`src/rtl/wav_dfi_phy_responder.sv`:
```
// PHY-side DFI handshake responder: answers lp_ctrl/lp_data and ctrlupd requests
// from the MC, and initiates PHY updates with an ack timeout.

module wav_dfi_phy_responder_param_chk #(
   parameter int LP_ACK_DLY      = 2,
   parameter int TLP_RESP        = 8,
   parameter int CTRLUPD_ACK_DLY = 1,
   parameter int TPHYUPD_RESP    = 16,
   parameter int PHYUPD_LEN      = 4
) ();
   generate
      if ((LP_ACK_DLY < 32'sd1) || (LP_ACK_DLY > 32'sd15) || (LP_ACK_DLY >= TLP_RESP) ||
          (CTRLUPD_ACK_DLY < 32'sd1) || (CTRLUPD_ACK_DLY > 32'sd15) ||
          (TPHYUPD_RESP < 32'sd2) || (TPHYUPD_RESP > 32'sd255) ||
          (PHYUPD_LEN < 32'sd1) || (PHYUPD_LEN > 32'sd255)) begin : g_bad_params
         $error("wav_dfi_phy_responder: illegal parameter set");
      end
   endgenerate
endmodule

module wav_dfi_phy_responder_lp #(
   parameter int ACK_DLY = 2
) (
   input  logic       clock,
   input  logic       reset,
   input  logic       init_start,
   input  logic       req,
   input  logic [5:0] wakeup,
   output logic       ack,
   output logic [5:0] wakeup_lat,
   output logic       active_d
);
   typedef enum logic [1:0] {
      LP_IDLE = 2'd0,
      LP_WAIT = 2'd1,
      LP_ACK  = 2'd2,
      LP_REL  = 2'd3
   } lp_state_e;

   localparam logic [3:0] ACK_DLY_C = 4'(ACK_DLY);

   lp_state_e  state_q, state_d;
   logic [3:0] cnt_q, cnt_d;
   logic       ack_q, ack_d;
   logic [5:0] lat_q, lat_d;

   always_comb begin
      state_d = state_q;
      cnt_d   = cnt_q;
      case (state_q)
         LP_IDLE: begin
            if (req && !init_start) begin
               state_d = LP_WAIT;
               cnt_d   = 4'd1;
            end else begin
               state_d = LP_IDLE;
            end
         end
         LP_WAIT: begin
            // A request dropped before the ack is an abort: no ack is ever shown.
            if (!req) begin
               state_d = LP_IDLE;
               cnt_d   = 4'd0;
            end else if (cnt_q == ACK_DLY_C) begin
               state_d = LP_ACK;
            end else if (cnt_q != 4'hF) begin
               cnt_d = cnt_q + 4'd1;
            end else begin
               cnt_d = cnt_q;
            end
         end
         LP_ACK: begin
            if (!req) begin
               state_d = LP_REL;
            end else begin
               state_d = LP_ACK;
            end
         end
         LP_REL: begin
            state_d = LP_IDLE;
            cnt_d   = 4'd0;
         end
         default: begin
            state_d = LP_IDLE;
            cnt_d   = 4'd0;
         end
      endcase
      ack_d = (state_d == LP_ACK);
      if (state_d == LP_ACK) begin
         lat_d = wakeup;
      end else begin
         lat_d = lat_q;
      end
   end

   always_ff @(posedge clock) begin
      if (reset) begin
         state_q <= LP_IDLE;
         cnt_q   <= 4'd0;
         ack_q   <= 1'b0;
         lat_q   <= 6'd0;
      end else begin
         state_q <= state_d;
         cnt_q   <= cnt_d;
         ack_q   <= ack_d;
         lat_q   <= lat_d;
      end
   end

   assign ack        = ack_q;
   assign wakeup_lat = lat_q;
   assign active_d   = (state_d != LP_IDLE);
endmodule

module wav_dfi_phy_responder #(
   parameter int LP_ACK_DLY      = 2,
   parameter int TLP_RESP        = 8,
   parameter int CTRLUPD_ACK_DLY = 1,
   parameter int TPHYUPD_RESP    = 16,
   parameter int PHYUPD_LEN      = 4
) (
   input  logic       clock,
   input  logic       reset,
   input  logic       init_start,
   input  logic       lp_ctrl_req,
   input  logic [5:0] lp_ctrl_wakeup,
   output logic       lp_ctrl_ack,
   input  logic       lp_data_req,
   input  logic [5:0] lp_data_wakeup,
   output logic       lp_data_ack,
   output logic [5:0] lp_ctrl_wakeup_lat,
   output logic [5:0] lp_data_wakeup_lat,
   input  logic       ctrlupd_req,
   output logic       ctrlupd_ack,
   input  logic       phyupd_start,
   input  logic [1:0] phyupd_type_in,
   output logic       phyupd_req,
   output logic [1:0] phyupd_type,
   input  logic       phyupd_ack,
   output logic       phyupd_timeout,
   output logic       busy
);
   typedef enum logic [1:0] {
      CU_IDLE = 2'd0,
      CU_WAIT = 2'd1,
      CU_ACK  = 2'd2
   } cu_state_e;

   typedef enum logic [1:0] {
      PU_IDLE = 2'd0,
      PU_REQ  = 2'd1,
      PU_HOLD = 2'd2,
      PU_DROP = 2'd3
   } pu_state_e;

   localparam logic [3:0] CU_DLY_C       = 4'(CTRLUPD_ACK_DLY);
   localparam logic [7:0] PU_RESP_LAST_C = 8'(TPHYUPD_RESP - 1);
   localparam logic [7:0] PU_LEN_LAST_C  = 8'(PHYUPD_LEN - 1);

   wav_dfi_phy_responder_param_chk #(
      .LP_ACK_DLY      (LP_ACK_DLY),
      .TLP_RESP        (TLP_RESP),
      .CTRLUPD_ACK_DLY (CTRLUPD_ACK_DLY),
      .TPHYUPD_RESP    (TPHYUPD_RESP),
      .PHYUPD_LEN      (PHYUPD_LEN)
   ) u_param_chk ();

   logic lp_ctrl_active_d;
   logic lp_data_active_d;

   wav_dfi_phy_responder_lp #(.ACK_DLY(LP_ACK_DLY)) u_lp_ctrl (
      .clock      (clock),
      .reset      (reset),
      .init_start (init_start),
      .req        (lp_ctrl_req),
      .wakeup     (lp_ctrl_wakeup),
      .ack        (lp_ctrl_ack),
      .wakeup_lat (lp_ctrl_wakeup_lat),
      .active_d   (lp_ctrl_active_d)
   );

   wav_dfi_phy_responder_lp #(.ACK_DLY(LP_ACK_DLY)) u_lp_data (
      .clock      (clock),
      .reset      (reset),
      .init_start (init_start),
      .req        (lp_data_req),
      .wakeup     (lp_data_wakeup),
      .ack        (lp_data_ack),
      .wakeup_lat (lp_data_wakeup_lat),
      .active_d   (lp_data_active_d)
   );

   cu_state_e  cu_state_q, cu_state_d;
   logic [3:0] cu_cnt_q, cu_cnt_d;
   pu_state_e  pu_state_q, pu_state_d;
   logic [7:0] pu_cnt_q, pu_cnt_d;
   logic       phyupd_req_q, phyupd_req_d;
   logic [1:0] phyupd_type_q, phyupd_type_d;
   logic       phyupd_timeout_q, phyupd_timeout_d;
   logic       busy_q, busy_d;

   always_comb begin
      cu_state_d = cu_state_q;
      cu_cnt_d   = cu_cnt_q;
      case (cu_state_q)
         CU_IDLE: begin
            // Updates are mutually exclusive: a pending ctrlupd waits out a PHY update.
            if (ctrlupd_req && !init_start && (pu_state_q == PU_IDLE)) begin
               cu_state_d = CU_WAIT;
               cu_cnt_d   = 4'd1;
            end else begin
               cu_state_d = CU_IDLE;
            end
         end
         CU_WAIT: begin
            if (!ctrlupd_req) begin
               cu_state_d = CU_IDLE;
               cu_cnt_d   = 4'd0;
            end else if (cu_cnt_q == CU_DLY_C) begin
               cu_state_d = CU_ACK;
            end else if (cu_cnt_q != 4'hF) begin
               cu_cnt_d = cu_cnt_q + 4'd1;
            end else begin
               cu_cnt_d = cu_cnt_q;
            end
         end
         CU_ACK: begin
            if (!ctrlupd_req) begin
               cu_state_d = CU_IDLE;
               cu_cnt_d   = 4'd0;
            end else begin
               cu_state_d = CU_ACK;
            end
         end
         default: begin
            cu_state_d = CU_IDLE;
            cu_cnt_d   = 4'd0;
         end
      endcase

      pu_state_d       = pu_state_q;
      pu_cnt_d         = pu_cnt_q;
      phyupd_type_d    = phyupd_type_q;
      phyupd_timeout_d = 1'b0;
      case (pu_state_q)
         PU_IDLE: begin
            // A start that collides with a ctrlupd request loses and is not queued.
            if (phyupd_start && (cu_state_q == CU_IDLE) && !init_start && !ctrlupd_req) begin
               pu_state_d    = PU_REQ;
               pu_cnt_d      = 8'd0;
               phyupd_type_d = phyupd_type_in;
            end else begin
               pu_state_d = PU_IDLE;
            end
         end
         PU_REQ: begin
            if (phyupd_ack) begin
               pu_state_d = PU_HOLD;
               pu_cnt_d   = 8'd0;
            end else if (pu_cnt_q == PU_RESP_LAST_C) begin
               pu_state_d       = PU_IDLE;
               pu_cnt_d         = 8'd0;
               phyupd_timeout_d = 1'b1;
            end else if (pu_cnt_q != 8'hFF) begin
               pu_cnt_d = pu_cnt_q + 8'd1;
            end else begin
               pu_cnt_d = pu_cnt_q;
            end
         end
         PU_HOLD: begin
            if (pu_cnt_q == PU_LEN_LAST_C) begin
               pu_state_d = PU_DROP;
               pu_cnt_d   = 8'd0;
            end else if (pu_cnt_q != 8'hFF) begin
               pu_cnt_d = pu_cnt_q + 8'd1;
            end else begin
               pu_cnt_d = pu_cnt_q;
            end
         end
         PU_DROP: begin
            if (!phyupd_ack) begin
               pu_state_d = PU_IDLE;
            end else begin
               pu_state_d = PU_DROP;
            end
         end
         default: begin
            pu_state_d = PU_IDLE;
            pu_cnt_d   = 8'd0;
         end
      endcase

      phyupd_req_d = (pu_state_d == PU_REQ) || (pu_state_d == PU_HOLD);
      busy_d       = lp_ctrl_active_d || lp_data_active_d ||
                     (cu_state_d != CU_IDLE) || (pu_state_d != PU_IDLE);
   end

   always_ff @(posedge clock) begin
      if (reset) begin
         cu_state_q       <= CU_IDLE;
         cu_cnt_q         <= 4'd0;
         pu_state_q       <= PU_IDLE;
         pu_cnt_q         <= 8'd0;
         phyupd_req_q     <= 1'b0;
         phyupd_type_q    <= 2'd0;
         phyupd_timeout_q <= 1'b0;
         busy_q           <= 1'b0;
      end else begin
         cu_state_q       <= cu_state_d;
         cu_cnt_q         <= cu_cnt_d;
         pu_state_q       <= pu_state_d;
         pu_cnt_q         <= pu_cnt_d;
         phyupd_req_q     <= phyupd_req_d;
         phyupd_type_q    <= phyupd_type_d;
         phyupd_timeout_q <= phyupd_timeout_d;
         busy_q           <= busy_d;
      end
   end

   // The ack is gated by the live request so it can never outlast it.
   assign ctrlupd_ack    = (cu_state_q == CU_ACK) && ctrlupd_req;
   assign phyupd_req     = phyupd_req_q;
   assign phyupd_type    = phyupd_type_q;
   assign phyupd_timeout = phyupd_timeout_q;
   assign busy           = busy_q;
endmodule

```
`config.mk`:
```
export PLATFORM = asap7
export DESIGN_NAME = wav_dfi_phy_responder
export DESIGN_NICKNAME = d
export VERILOG_FILES = /design/src/rtl/wav_dfi_phy_responder.sv
export SDC_FILE = /design/constraint.sdc
export NUM_CORES = 1
export LEC_CHECK = 0
export BUFFER_PORTS_ARGS = -buffer_cell BUFx2_ASAP7_75t_R
export CORE_MARGIN = 1.5
export CORE_UTILIZATION = 59
export CORNER = WC
export CTS_BUF_LIST = BUFx8_ASAP7_75t_R
export CTS_CLUSTER_SIZE = 28
export DETAILED_ROUTE_END_ITERATION = 8
export GPL_TIMING_DRIVEN = 0
export PLACE_DENSITY = 0.83
export SLEW_MARGIN = 20
export SYNTH_ARGS = -nofsm -noshare
export SYNTH_HDL_FRONTEND = slang
export SYNTH_SLANG_ARGS = --single-unit
```
`constraint.sdc`:
```
# times in ps, capacitances in fF
create_clock -name clock -period 480 [get_ports clock]
set_input_delay 72 -clock clock [delete_from_list [all_inputs] [get_ports clock]]
set_output_delay 72 -clock clock [all_outputs]
set_load 2 [all_outputs]
```
==> impl_metrics.py, run 1 <==
metrics = {
    "status": {
        "status": "complete, no violations",
    },
    "synthesis": {
        "synth_area_leader_cell": "DFFHQNx1",
        "ys_seq_elements": 47,
        "number_of_warnings_reported_in_the_yosys_synthesis_log": 1,
        "syn_area_um2": 37.1,
        "synth_nets": 327,
        "seq_area_frac_synth_pct": 37.0,
        "synth_top_area_share_pct": 37.0,
        "netlist_top_cells_area": "DFFHQNx1 37%, NAND2x1 7.3%, INVx1 5.8%",
        "ys_types": 35,
        "syn_area_per_cell_um2": 0.122,
        "synthesized_netlist_cell_count": 305,
        "synth_top_flop_cell": "DFFHQNx1",
        "postSynth.asyncResetShare_pct": 0,
    },
    "drt": {
        "routed-wl-m4_um": 56,
        "detailroute.wirelength.m3_um": 290,
        "dr.first_iter.drc_count": 67,
        "drt_pre_antenna_iters": 2,
        "drc_errors": 0,
        "avgViaCountPerCell": 6.56,
        "wirelength_m2_um": 271,
        "wl_um": 636,
        "routed-via-count": 2678,
        "wire_per_inst_um": 1.56,
        "postRouteAntennaNets": 0,
    },
    "critical_path": {
        "crit_slowest_cell": "DFFHQNx1",
        "crit_path_max_fanout": 6,
        "setup.worst_path.class": "reg2reg",
        "critPathCaptureType": "flip-flop",
        "critPathBufInv": 1,
        "required_ps": 535,
        "minimum_setup_slack_among_reg_to_reg_paths_ps": 51,
        "cp.arrival_ps": 484,
        "crit_family": "simple AND/OR/NAND/NOR gates",
        "cp_slowest_stage_delay_ps": 110,
        "timing.critical_path.from_type": "flip-flop",
        "path_cells": "OR5x1, OR4x1, OAI21x1, OR2x2, OA211x2, BUFx2",
    },
    "cts": {
        "clkSlewWorstSetupHoldPaths_ps": 25,
        "worstSkewPairLatency_ps": 70,
        "cts_inserted_buffers": 5,
        "tritoncts_num_sinks": 47,
        "cts.repair.resized": 0,
        "post-cts-setup-buffers": 0,
        "tritoncts_clock_tree": "built",
        "cts_buffer_depth": 2,
        "ctsRootBufferMaster": "BUFx8",
        "cts_htree_levels": 2,
        "number_of_hold_buffers_added_after_cts": 0,
    },
    "grt": {
        "wire_length_of_the_first_global_routing_pass_um": 1080,
        "first_global_vias": 2490,
        "global_route.overflow_total": 0,
        "largest_net_degree_at_the_start_of_global_routing": 15,
        "groute.usage.overall_pct": 6.58,
    },
    "timing": {
        "finalHoldWorstSlack_ps": 40.5,
        "clock.fmax_ghz": 2.33,
        "setup_violations": 0,
        "period_needed_ps": 429,
        "clock-skew-final_ps": 4.32,
        "worstMarginPinSlew_ps": 103,
        "final.setup.tns_ps": 0,
        "unrepaired_setup_endpoints_after_global_routing": "no",
        "max_slew_margin_pct": 67.9,
        "slew_violations": 0,
        "finalHoldViolCount": 0,
        "fin_crit_sh_pct": 89.4,
    },
    "placement": {
        "dp.final_hpwl_um": 492,
        "gp_congestion": 0.538,
        "place.port_buffers": 39,
    },
    "power_and_ir_drop": {
        "total_leakage_power_nw": 580,
        "irDropWorstVdd_mv": 1.60,
        "power.density_cell_area_mw_per_mm2": 4260,
    },
    "final_layout": {
        "layout.cells.most_common_list": "63 x BUFx2, 50 x INVx1, 47 x DFFHQNx1",
        "post_route_cells_drive_above_1_share_pct": 36.1,
        "nNetsFinal": 373,
        "syn_to_final_growth_pct": 14.9,
        "n_antenna_cell": 0,
        "most_common_cell_after_layout_fill_and_taps_aside": "BUFx2",
        "fillerInstances": 306,
    },
    "floorplan": {
        "rows": 28,
        "die_area_um2": 119,
        "floorplan.io_pins": 42,
        "die_y_um": 10.9,
        "chipWidth_um": 10.9,
        "design.core.area_um2": 59.6,
        "effective_utilization_at_floorplan_pct": 62.2,
    },
    "min_path": {
        "worstHoldPathType": "in2reg",
    },
    "run": {
        "max_cap_violations": 0,
    },
}
==> synth_stat cells, types with 6 or more instances <==
cell      instances
AND2x2            9
AND3x1           10
AO21x1           10
AO221x1           6
BUFx2            24
DFFHQNx1         47
INVx1            49
NAND2x1          31
NOR2x1           15
OA211x2          18
OA21x2           11
OAI21x1          14
OR2x2             7
OR3x1            11
OR5x1             7
==> state kept, by name, summed over array words and instances, names as in the netlist <==
signal                cells
cu_cnt_q                  4
u_lp_ctrl.state_q         2
phyupd_req                1
phyupd_type               2
phyupd_timeout            1
cu_state_q                2
u_lp_data.ack             1
u_lp_data.state_q         2
pu_state_q                2
pu_cnt_q                  8
u_lp_data.wakeup_lat      6
u_lp_data.cnt_q           4
u_lp_ctrl.cnt_q           4
busy                      1
u_lp_ctrl.ack             1
u_lp_ctrl.wakeup_lat      6
==> area by class of cell <==
cell class / count / area [µm²] / share of cell area [%]
buffer: 30 / 2.65 / 6.23
clock buffer: 5 / 0.875 / 2.05
clock inverter: 3 / 0.190 / 0.445
inverter: 50 / 2.25 / 5.27
multi-input combinational: 178 / 18.5 / 43.3
sequential: 47 / 13.7 / 32.2
tap: 56 / 1.63 / 3.83
timing repair buffer: 39 / 2.84 / 6.67
==> through the flow <==
step / instances / setup WS, ps / instance area, µm² / total power, mW / util, %
floorplan: 305 / 66.5 / 37.1 / 0.120 / -
global placement: 400 / 47.7 / 41.6 / 0.125 / 69.7
detailed placement: 400 / 48.7 / 41.6 / 0.126 / 69.7
CTS: 408 / 51.9 / 42.6 / 0.183 / 71.5
global route: 408 / 38.4 / 42.6 / 0.186 / 71.5
finish: 408 / 50.9 / 42.6 / 0.182 / 71.5
==> worst min-delay path: stages <==
cell and delay (ps):
BUFx2 22, OR5x1 26, INVx1 10
==> routing by layer <==
metal	up-vias	global-route usage (%)	share of wire, %
M1	1112	-	-
M2	1389	15.5	43
M3	155	12.6	46
M4	22	2.15	8.8
M5	0	1.77	2.7
M6	0	0	0
M7	-	0	0
==> final timing paths <==
check                   start              to  depth (start not counted)
setup / recovery  pu_cnt_q[2]     pu_cnt_q[2]                          6
hold / removal     phyupd_ack  phyupd_timeout                          3
setup reg to reg  pu_cnt_q[2]     pu_cnt_q[2]                          6
hold reg to reg   cu_cnt_q[3]     cu_cnt_q[3]                          1
==> power breakdown <==
group | internal (mW) | switching, mW
Combinational | 0.0123 | 0.0129
Clock | 0.0294 | 0.0298
Sequential | 0.0943 | 0.00230
Total | 0.136 | 0.0450
==> logic make-up (layout without fill, tap and decap cells) <==
logic type	count (synthesis)	count (layout)	synth area share, %
compound gates	71	71	22.2
xor+xnor	1	1	0.433
buf+inv	80	127	13.2
flops	47	47	37.0
simple gates	106	106	27.2
No activity file was read; power rests on OpenSTA's default activity.
==> run 2, diff against run 1 <==
--- a/config.mk
+++ b/config.mk
@@ -7,13 +7,13 @@
 export LEC_CHECK = 0
 export BUFFER_PORTS_ARGS = -buffer_cell BUFx2_ASAP7_75t_R
 export CORE_MARGIN = 1.5
-export CORE_UTILIZATION = 59
+export CORE_UTILIZATION = 44
 export CORNER = WC
 export CTS_BUF_LIST = BUFx8_ASAP7_75t_R
 export CTS_CLUSTER_SIZE = 28
 export DETAILED_ROUTE_END_ITERATION = 8
 export GPL_TIMING_DRIVEN = 0
-export PLACE_DENSITY = 0.83
+export PLACE_DENSITY = 0.66
 export SLEW_MARGIN = 20
 export SYNTH_ARGS = -nofsm -noshare
 export SYNTH_HDL_FRONTEND = slang
==> run 2 against run 1 <==
  * Wire length is 4.6% higher
  * Largest power group unchanged
  * Total power is 1.2% higher
  * Register-to-register slack hardly changed
  * Critical path type unchanged
==> impl_metrics.py, run 2 (synthesis results as in run 1) <==
metrics = {
    "final_layout": {
        "final-instance-count-excl-fill": 418,
        "total_area_of_multi_input_combinational_cells_um2": 18.5,
        "syn_to_final_growth_pct": 15.8,
        "post_route_cells_drive_above_1_share_pct": 36.4,
        "n_antenna_cell": 0,
        "most_common_cell_after_layout_fill_and_taps_aside": "BUFx2",
        "utilization_pct": 52.8,
        "fillerInstances": 476,
        "layout.cells.most_common_list": "63 x BUFx2, 49 x INVx1, 47 x DFFHQNx1",
        "largest_register_ff_count": 8,
        "sequential_cell_area_um2": 13.7,
        "nNetsFinal": 373,
        "largest_register": "pu_cnt_q",
    },
    "power_and_ir_drop": {
        "total_leakage_power_nw": 581,
        "power.density_cell_area_mw_per_mm2": 4280,
        "report.power.total_uw": 184,
        "irDropWorstVdd_mv": 1.37,
    },
    "cts": {
        "ctsRootBufferMaster": "BUFx8",
        "cts.repair.resized": 0,
        "post-cts-setup-buffers": 0,
        "clkSlewWorstSetupHoldPaths_ps": 27,
        "tritoncts_num_sinks": 47,
        "cts_inserted_buffers": 5,
        "worstSkewPairLatency_ps": 69,
        "tritoncts_clock_tree": "built",
        "number_of_hold_buffers_added_after_cts": 0,
        "cts_buffer_depth": 2,
        "cts_htree_levels": 2,
    },
    "placement": {
        "gp_congestion": 0.513,
        "placed_cells": 410,
        "dp.final_hpwl_um": 503,
        "place.port_buffers": 39,
    },
    "critical_path": {
        "crit_path_max_fanout": 6,
        "critPathBufInv": 1,
        "setup.worst_path.class": "reg2reg",
        "critPathCaptureType": "flip-flop",
        "regToRegEndpoint": "pu_cnt_q[2]",
        "crit_family": "simple AND/OR/NAND/NOR gates",
        "cp.arrival_ps": 486,
        "cp_slowest_stage_delay_ps": 109,
        "r2r_start": "pu_cnt_q[2]",
        "crit_slowest_cell": "DFFHQNx1",
        "minimum_setup_slack_among_reg_to_reg_paths_ps": 50,
        "required_ps": 535,
        "path_cells": "OR5x1, OR4x1, OAI21x1, OR2x2, OA211x2, BUFx2",
        "timing.reg2reg.worst_path_depth": 6,
        "timing.critical_path.from_type": "flip-flop",
    },
    "grt": {
        "wire_length_of_the_first_global_routing_pass_um": 1110,
        "largest_net_degree_at_the_start_of_global_routing": 16,
        "groute.usage.overall_pct": 5.54,
        "first_global_vias": 2465,
        "global_route.overflow_total": 0,
    },
    "min_path": {
        "worstHoldStart": "phyupd_ack",
        "hold_end": "phyupd_timeout",
        "worstHoldPathType": "in2reg",
        "min_path_cells": 3,
    },
    "floorplan": {
        "design.core.area_um2": 81.3,
        "die_y_um": 12.2,
        "effective_utilization_at_floorplan_pct": 45.6,
        "floorplan.io_pins": 42,
        "die_area_um2": 148,
        "rows": 33,
        "chipWidth_um": 12.2,
    },
    "run": {
        "max_cap_violations": 0,
    },
    "drt": {
        "wl_um": 665,
        "postRouteAntennaNets": 0,
        "wire_per_inst_um": 1.59,
        "drc_errors": 0,
        "avgViaCountPerCell": 6.23,
        "drt_pre_antenna_iters": 2,
        "routed-via-count": 2606,
        "dr.first_iter.drc_count": 53,
    },
    "timing": {
        "max_slew_margin_pct": 68.1,
        "clock-skew-final_ps": 3.89,
        "fin_crit_sh_pct": 89.7,
        "unrepaired_setup_endpoints_after_global_routing": "no",
        "finalHoldViolCount": 0,
        "worstMarginPinSlew_ps": 102,
        "clock.fmax_ghz": 2.32,
        "slew_violations": 0,
        "setup_violations": 0,
        "final.setup.tns_ps": 0,
        "period_needed_ps": 430,
    },
    "status": {
        "status": "complete, no violations",
    },
}
-- run 2: cell types whose count changed in the layout (fill, tap and decap cells not counted) --
cell	before	now
INVx5	1	2
INVx1	50	49
INVx4	1	0
INVx3	0	1
-- run 2: final cells by class --
type                       count  share of cell area, %
clock buffer                   5                   2.04
buffer                        30                   6.18
sequential                    47                   31.9
tap                           66                   4.48
multi-input combinational    178                   43.0
clock inverter                 3                  0.543
inverter                      50                   5.23
timing repair buffer          39                   6.62
-- run 2: worst register-to-register path, stage delays in order (launching register included) --
cell      delay (ps)
DFFHQNx1         109
OR5x1            101
OR4x1             70
OAI21x1           27
OR2x2             45
OA211x2           38
BUFx2             27
-- run 2: power breakdown --
part,switching (mW),internal (mW)
registers,0.00230,0.0943
clock network,0.0313,0.0300
logic,0.0130,0.0123
total,0.0466,0.137
-- run 2: how the worst max path moves through the flow --
stage	cells after the start	endpoint	from
detailed placement	6	pu_cnt_q[2]	pu_cnt_q[2]
CTS	6	pu_cnt_q[2]	pu_cnt_q[2]
global route	6	pu_cnt_q[2]	pu_cnt_q[2]
floorplan	6	pu_cnt_q[2]	pu_cnt_q[2]
global placement	6	pu_cnt_q[2]	pu_cnt_q[2]
finish	6	pu_cnt_q[2]	pu_cnt_q[2]
-- run 2: routing by layer --
layer	GRT usage, %	up-vias	routed length (µm)
M1	-	1112	-
M2	13.6	1379	297
M3	10.2	97	294
M4	1.86	18	56
M5	1.37	0	16
M6	0	0	0
M7	0	-	0
-- run 2: metrics by stage --
stage / hold slack [ps] / setup slack (ps) / cell area (µm²)
after floorplan: 87.0 / 66.5 / 37.1
after global placement: 92.2 / 48.2 / 41.8
after detailed placement: 92.9 / 45.9 / 41.8
after CTS: 41.7 / 49.6 / 43.0
after global routing: 43.4 / 38.0 / 43.0
final: 40.6 / 49.6 / 43.0
==> run 3, diff against run 2 <==
--- a/config.mk
+++ b/config.mk
@@ -9,7 +9,7 @@
 export CORE_MARGIN = 1.5
 export CORE_UTILIZATION = 44
 export CORNER = WC
-export CTS_BUF_LIST = BUFx8_ASAP7_75t_R
+export CTS_BUF_LIST = BUFx4_ASAP7_75t_R
 export CTS_CLUSTER_SIZE = 28
 export DETAILED_ROUTE_END_ITERATION = 8
 export GPL_TIMING_DRIVEN = 0
==> run 3 against run 2 <==
  * Global-route usage barely moved
  * Non-clock buffer count stayed put
  * Clock power is 23% lower
  * Combinational power about the same
  * Hold slack worse by 18 ps
  * Via count up 0.84%
  * Critical endpoint unchanged
==> impl_metrics.py, run 3 (synthesis results as in run 1) <==
metrics = {
    "status": {
        "status": "complete, no violations",
    },
    "min_path": {
        "worstHoldPathType": "in2reg",
    },
    "drt": {
        "routed-via-count": 2628,
        "avgViaCountPerCell": 6.29,
        "drc_errors": 0,
        "dr.first_iter.drc_count": 48,
        "wire_per_inst_um": 1.60,
        "postRouteAntennaNets": 0,
        "wl_um": 667,
        "drt_pre_antenna_iters": 2,
    },
    "cts": {
        "cts_inserted_buffers": 5,
        "number_of_hold_buffers_added_after_cts": 0,
        "post-cts-setup-buffers": 0,
        "tritoncts_clock_tree": "built",
        "cts.repair.resized": 0,
        "clkSlewWorstSetupHoldPaths_ps": 42,
        "worstSkewPairLatency_ps": 83,
        "ctsRootBufferMaster": "BUFx4",
        "cts_htree_levels": 2,
        "cts_buffer_depth": 2,
        "tritoncts_num_sinks": 47,
    },
    "critical_path": {
        "crit_path_max_fanout": 6,
        "path_cells": "OR5x1, OR4x1, OAI21x1, OR2x2, OA211x2, BUFx2",
        "cp_slowest_stage_delay_ps": 114,
        "timing.critical_path.from_type": "flip-flop",
        "crit_slowest_cell": "DFFHQNx1",
        "cp.arrival_ps": 505,
        "critPathBufInv": 1,
        "setup.worst_path.class": "reg2reg",
        "critPathCaptureType": "flip-flop",
        "crit_family": "simple AND/OR/NAND/NOR gates",
        "required_ps": 550,
    },
    "timing": {
        "clock-skew-final_ps": 5.90,
        "max_slew_margin_pct": 68.1,
        "finalHoldViolCount": 0,
        "clock.fmax_ghz": 2.30,
        "fin_crit_sh_pct": 90.6,
        "worstMarginPinSlew_ps": 102,
        "finalHoldWorstSlack_ps": 23.0,
        "period_needed_ps": 435,
        "final.setup.tns_ps": 0,
        "slew_violations": 0,
        "setup_violations": 0,
        "unrepaired_setup_endpoints_after_global_routing": "no",
    },
    "floorplan": {
        "effective_utilization_at_floorplan_pct": 45.6,
        "chipWidth_um": 12.2,
        "die_y_um": 12.2,
        "design.core.area_um2": 81.3,
        "rows": 33,
        "floorplan.io_pins": 42,
        "die_area_um2": 148,
    },
    "final_layout": {
        "largest_register": "pu_cnt_q",
        "layout.cells.most_common_list": "63 x BUFx2, 49 x INVx1, 47 x DFFHQNx1",
        "most_common_cell_after_layout_fill_and_taps_aside": "BUFx2",
        "largest_register_ff_count": 8,
        "total_area_of_multi_input_combinational_cells_um2": 18.5,
        "fillerInstances": 479,
        "sequential_cell_area_um2": 13.7,
        "post_route_cells_drive_above_1_share_pct": 36.4,
        "nNetsFinal": 373,
        "n_antenna_cell": 0,
        "syn_to_final_growth_pct": 14.9,
    },
    "power_and_ir_drop": {
        "share_clk_of_total_power_pct": 28.1,
        "internal-power_uw": 123,
        "irDropWorstVdd_mv": 1.25,
        "p_sw_share_pct": 27.0,
        "power.sequential.fraction_pct": 56.7,
        "combinational_fraction_of_design_power_pct": 15.2,
        "total_leakage_power_nw": 573,
        "power.density_cell_area_mw_per_mm2": 3980,
        "switchingPower_uw": 45.8,
    },
    "grt": {
        "m4_usage_pct": 1.86,
        "wire_length_of_the_first_global_routing_pass_um": 1110,
        "use_m2_pct": 13.6,
        "m3_usage_pct": 10.2,
        "global_route.overflow_total": 0,
        "largest_net_degree_at_the_start_of_global_routing": 16,
        "groute.usage.overall_pct": 5.54,
        "first_global_vias": 2446,
        "top_usage_layer_grt": "M2",
    },
    "placement": {
        "gp_congestion": 0.513,
        "dp.final_hpwl_um": 503,
        "place.port_buffers": 39,
    },
    "run": {
        "max_cap_violations": 0,
    },
}
## run 3: layer usage
layer | routed length [µm] | up-vias
M4 | 50 | 15
M6 | 0 | 0
M3 | 295 | 86
M5 | 16 | 0
M1 | - | 1112
M7 | 0 | -
M2 | 304 | 1415
## run 3: area by class of cell
type	instances	area share [%]
Clock buffer	5	1.20
Buffer	30	6.23
Inverter	50	5.27
Sequential cell	47	32.2
Multi-Input combinational cell	178	43.4
Timing Repair Buffer	39	6.68
Clock inverter	3	0.548
Tap cell	66	4.52
## run 3: worst min-delay path: stages
cell and delay, ps:
BUFx2 22, OR5x1 26, INVx1 11
## run 3: power groups by stage
stage	Sequential, mW	Combinational, mW	Clock [mW]
floorplan	0.0997	0.0204	0
global placement	0.0999	0.0257	0
detailed placement	0.100	0.0258	0
global route	0.0961	0.0272	0.0511
finish	0.0960	0.0258	0.0475
CTS	0.0960	0.0259	0.0484
## run 3: stage by stage
| step | setup WS, ps | instance area, µm² | instances | util (%) | power [mW] |
|---|---|---|---|---|---|
| after floorplan | 66.5 | 37.1 | 305 | - | 0.120 |
| after global placement | 48.2 | 41.8 | 410 | 51.5 | 0.126 |
| after detailed placement | 45.9 | 41.8 | 410 | 51.5 | 0.126 |
| after CTS | 45.2 | 42.6 | 418 | 52.4 | 0.170 |
| after global routing | 33.7 | 42.6 | 418 | 52.4 | 0.174 |
| final | 45.3 | 42.6 | 418 | 52.4 | 0.169 |
## run 3: path summary, 6_finish.rpt
path                    start        endpoint  slack [ps]  cells after the start
setup / recovery  pu_cnt_q[2]     pu_cnt_q[2]          45                      6
hold / removal     phyupd_ack  phyupd_timeout          23                      3
setup reg to reg  pu_cnt_q[2]     pu_cnt_q[2]          45                      6
hold reg to reg   cu_cnt_q[3]     cu_cnt_q[3]          91                      1
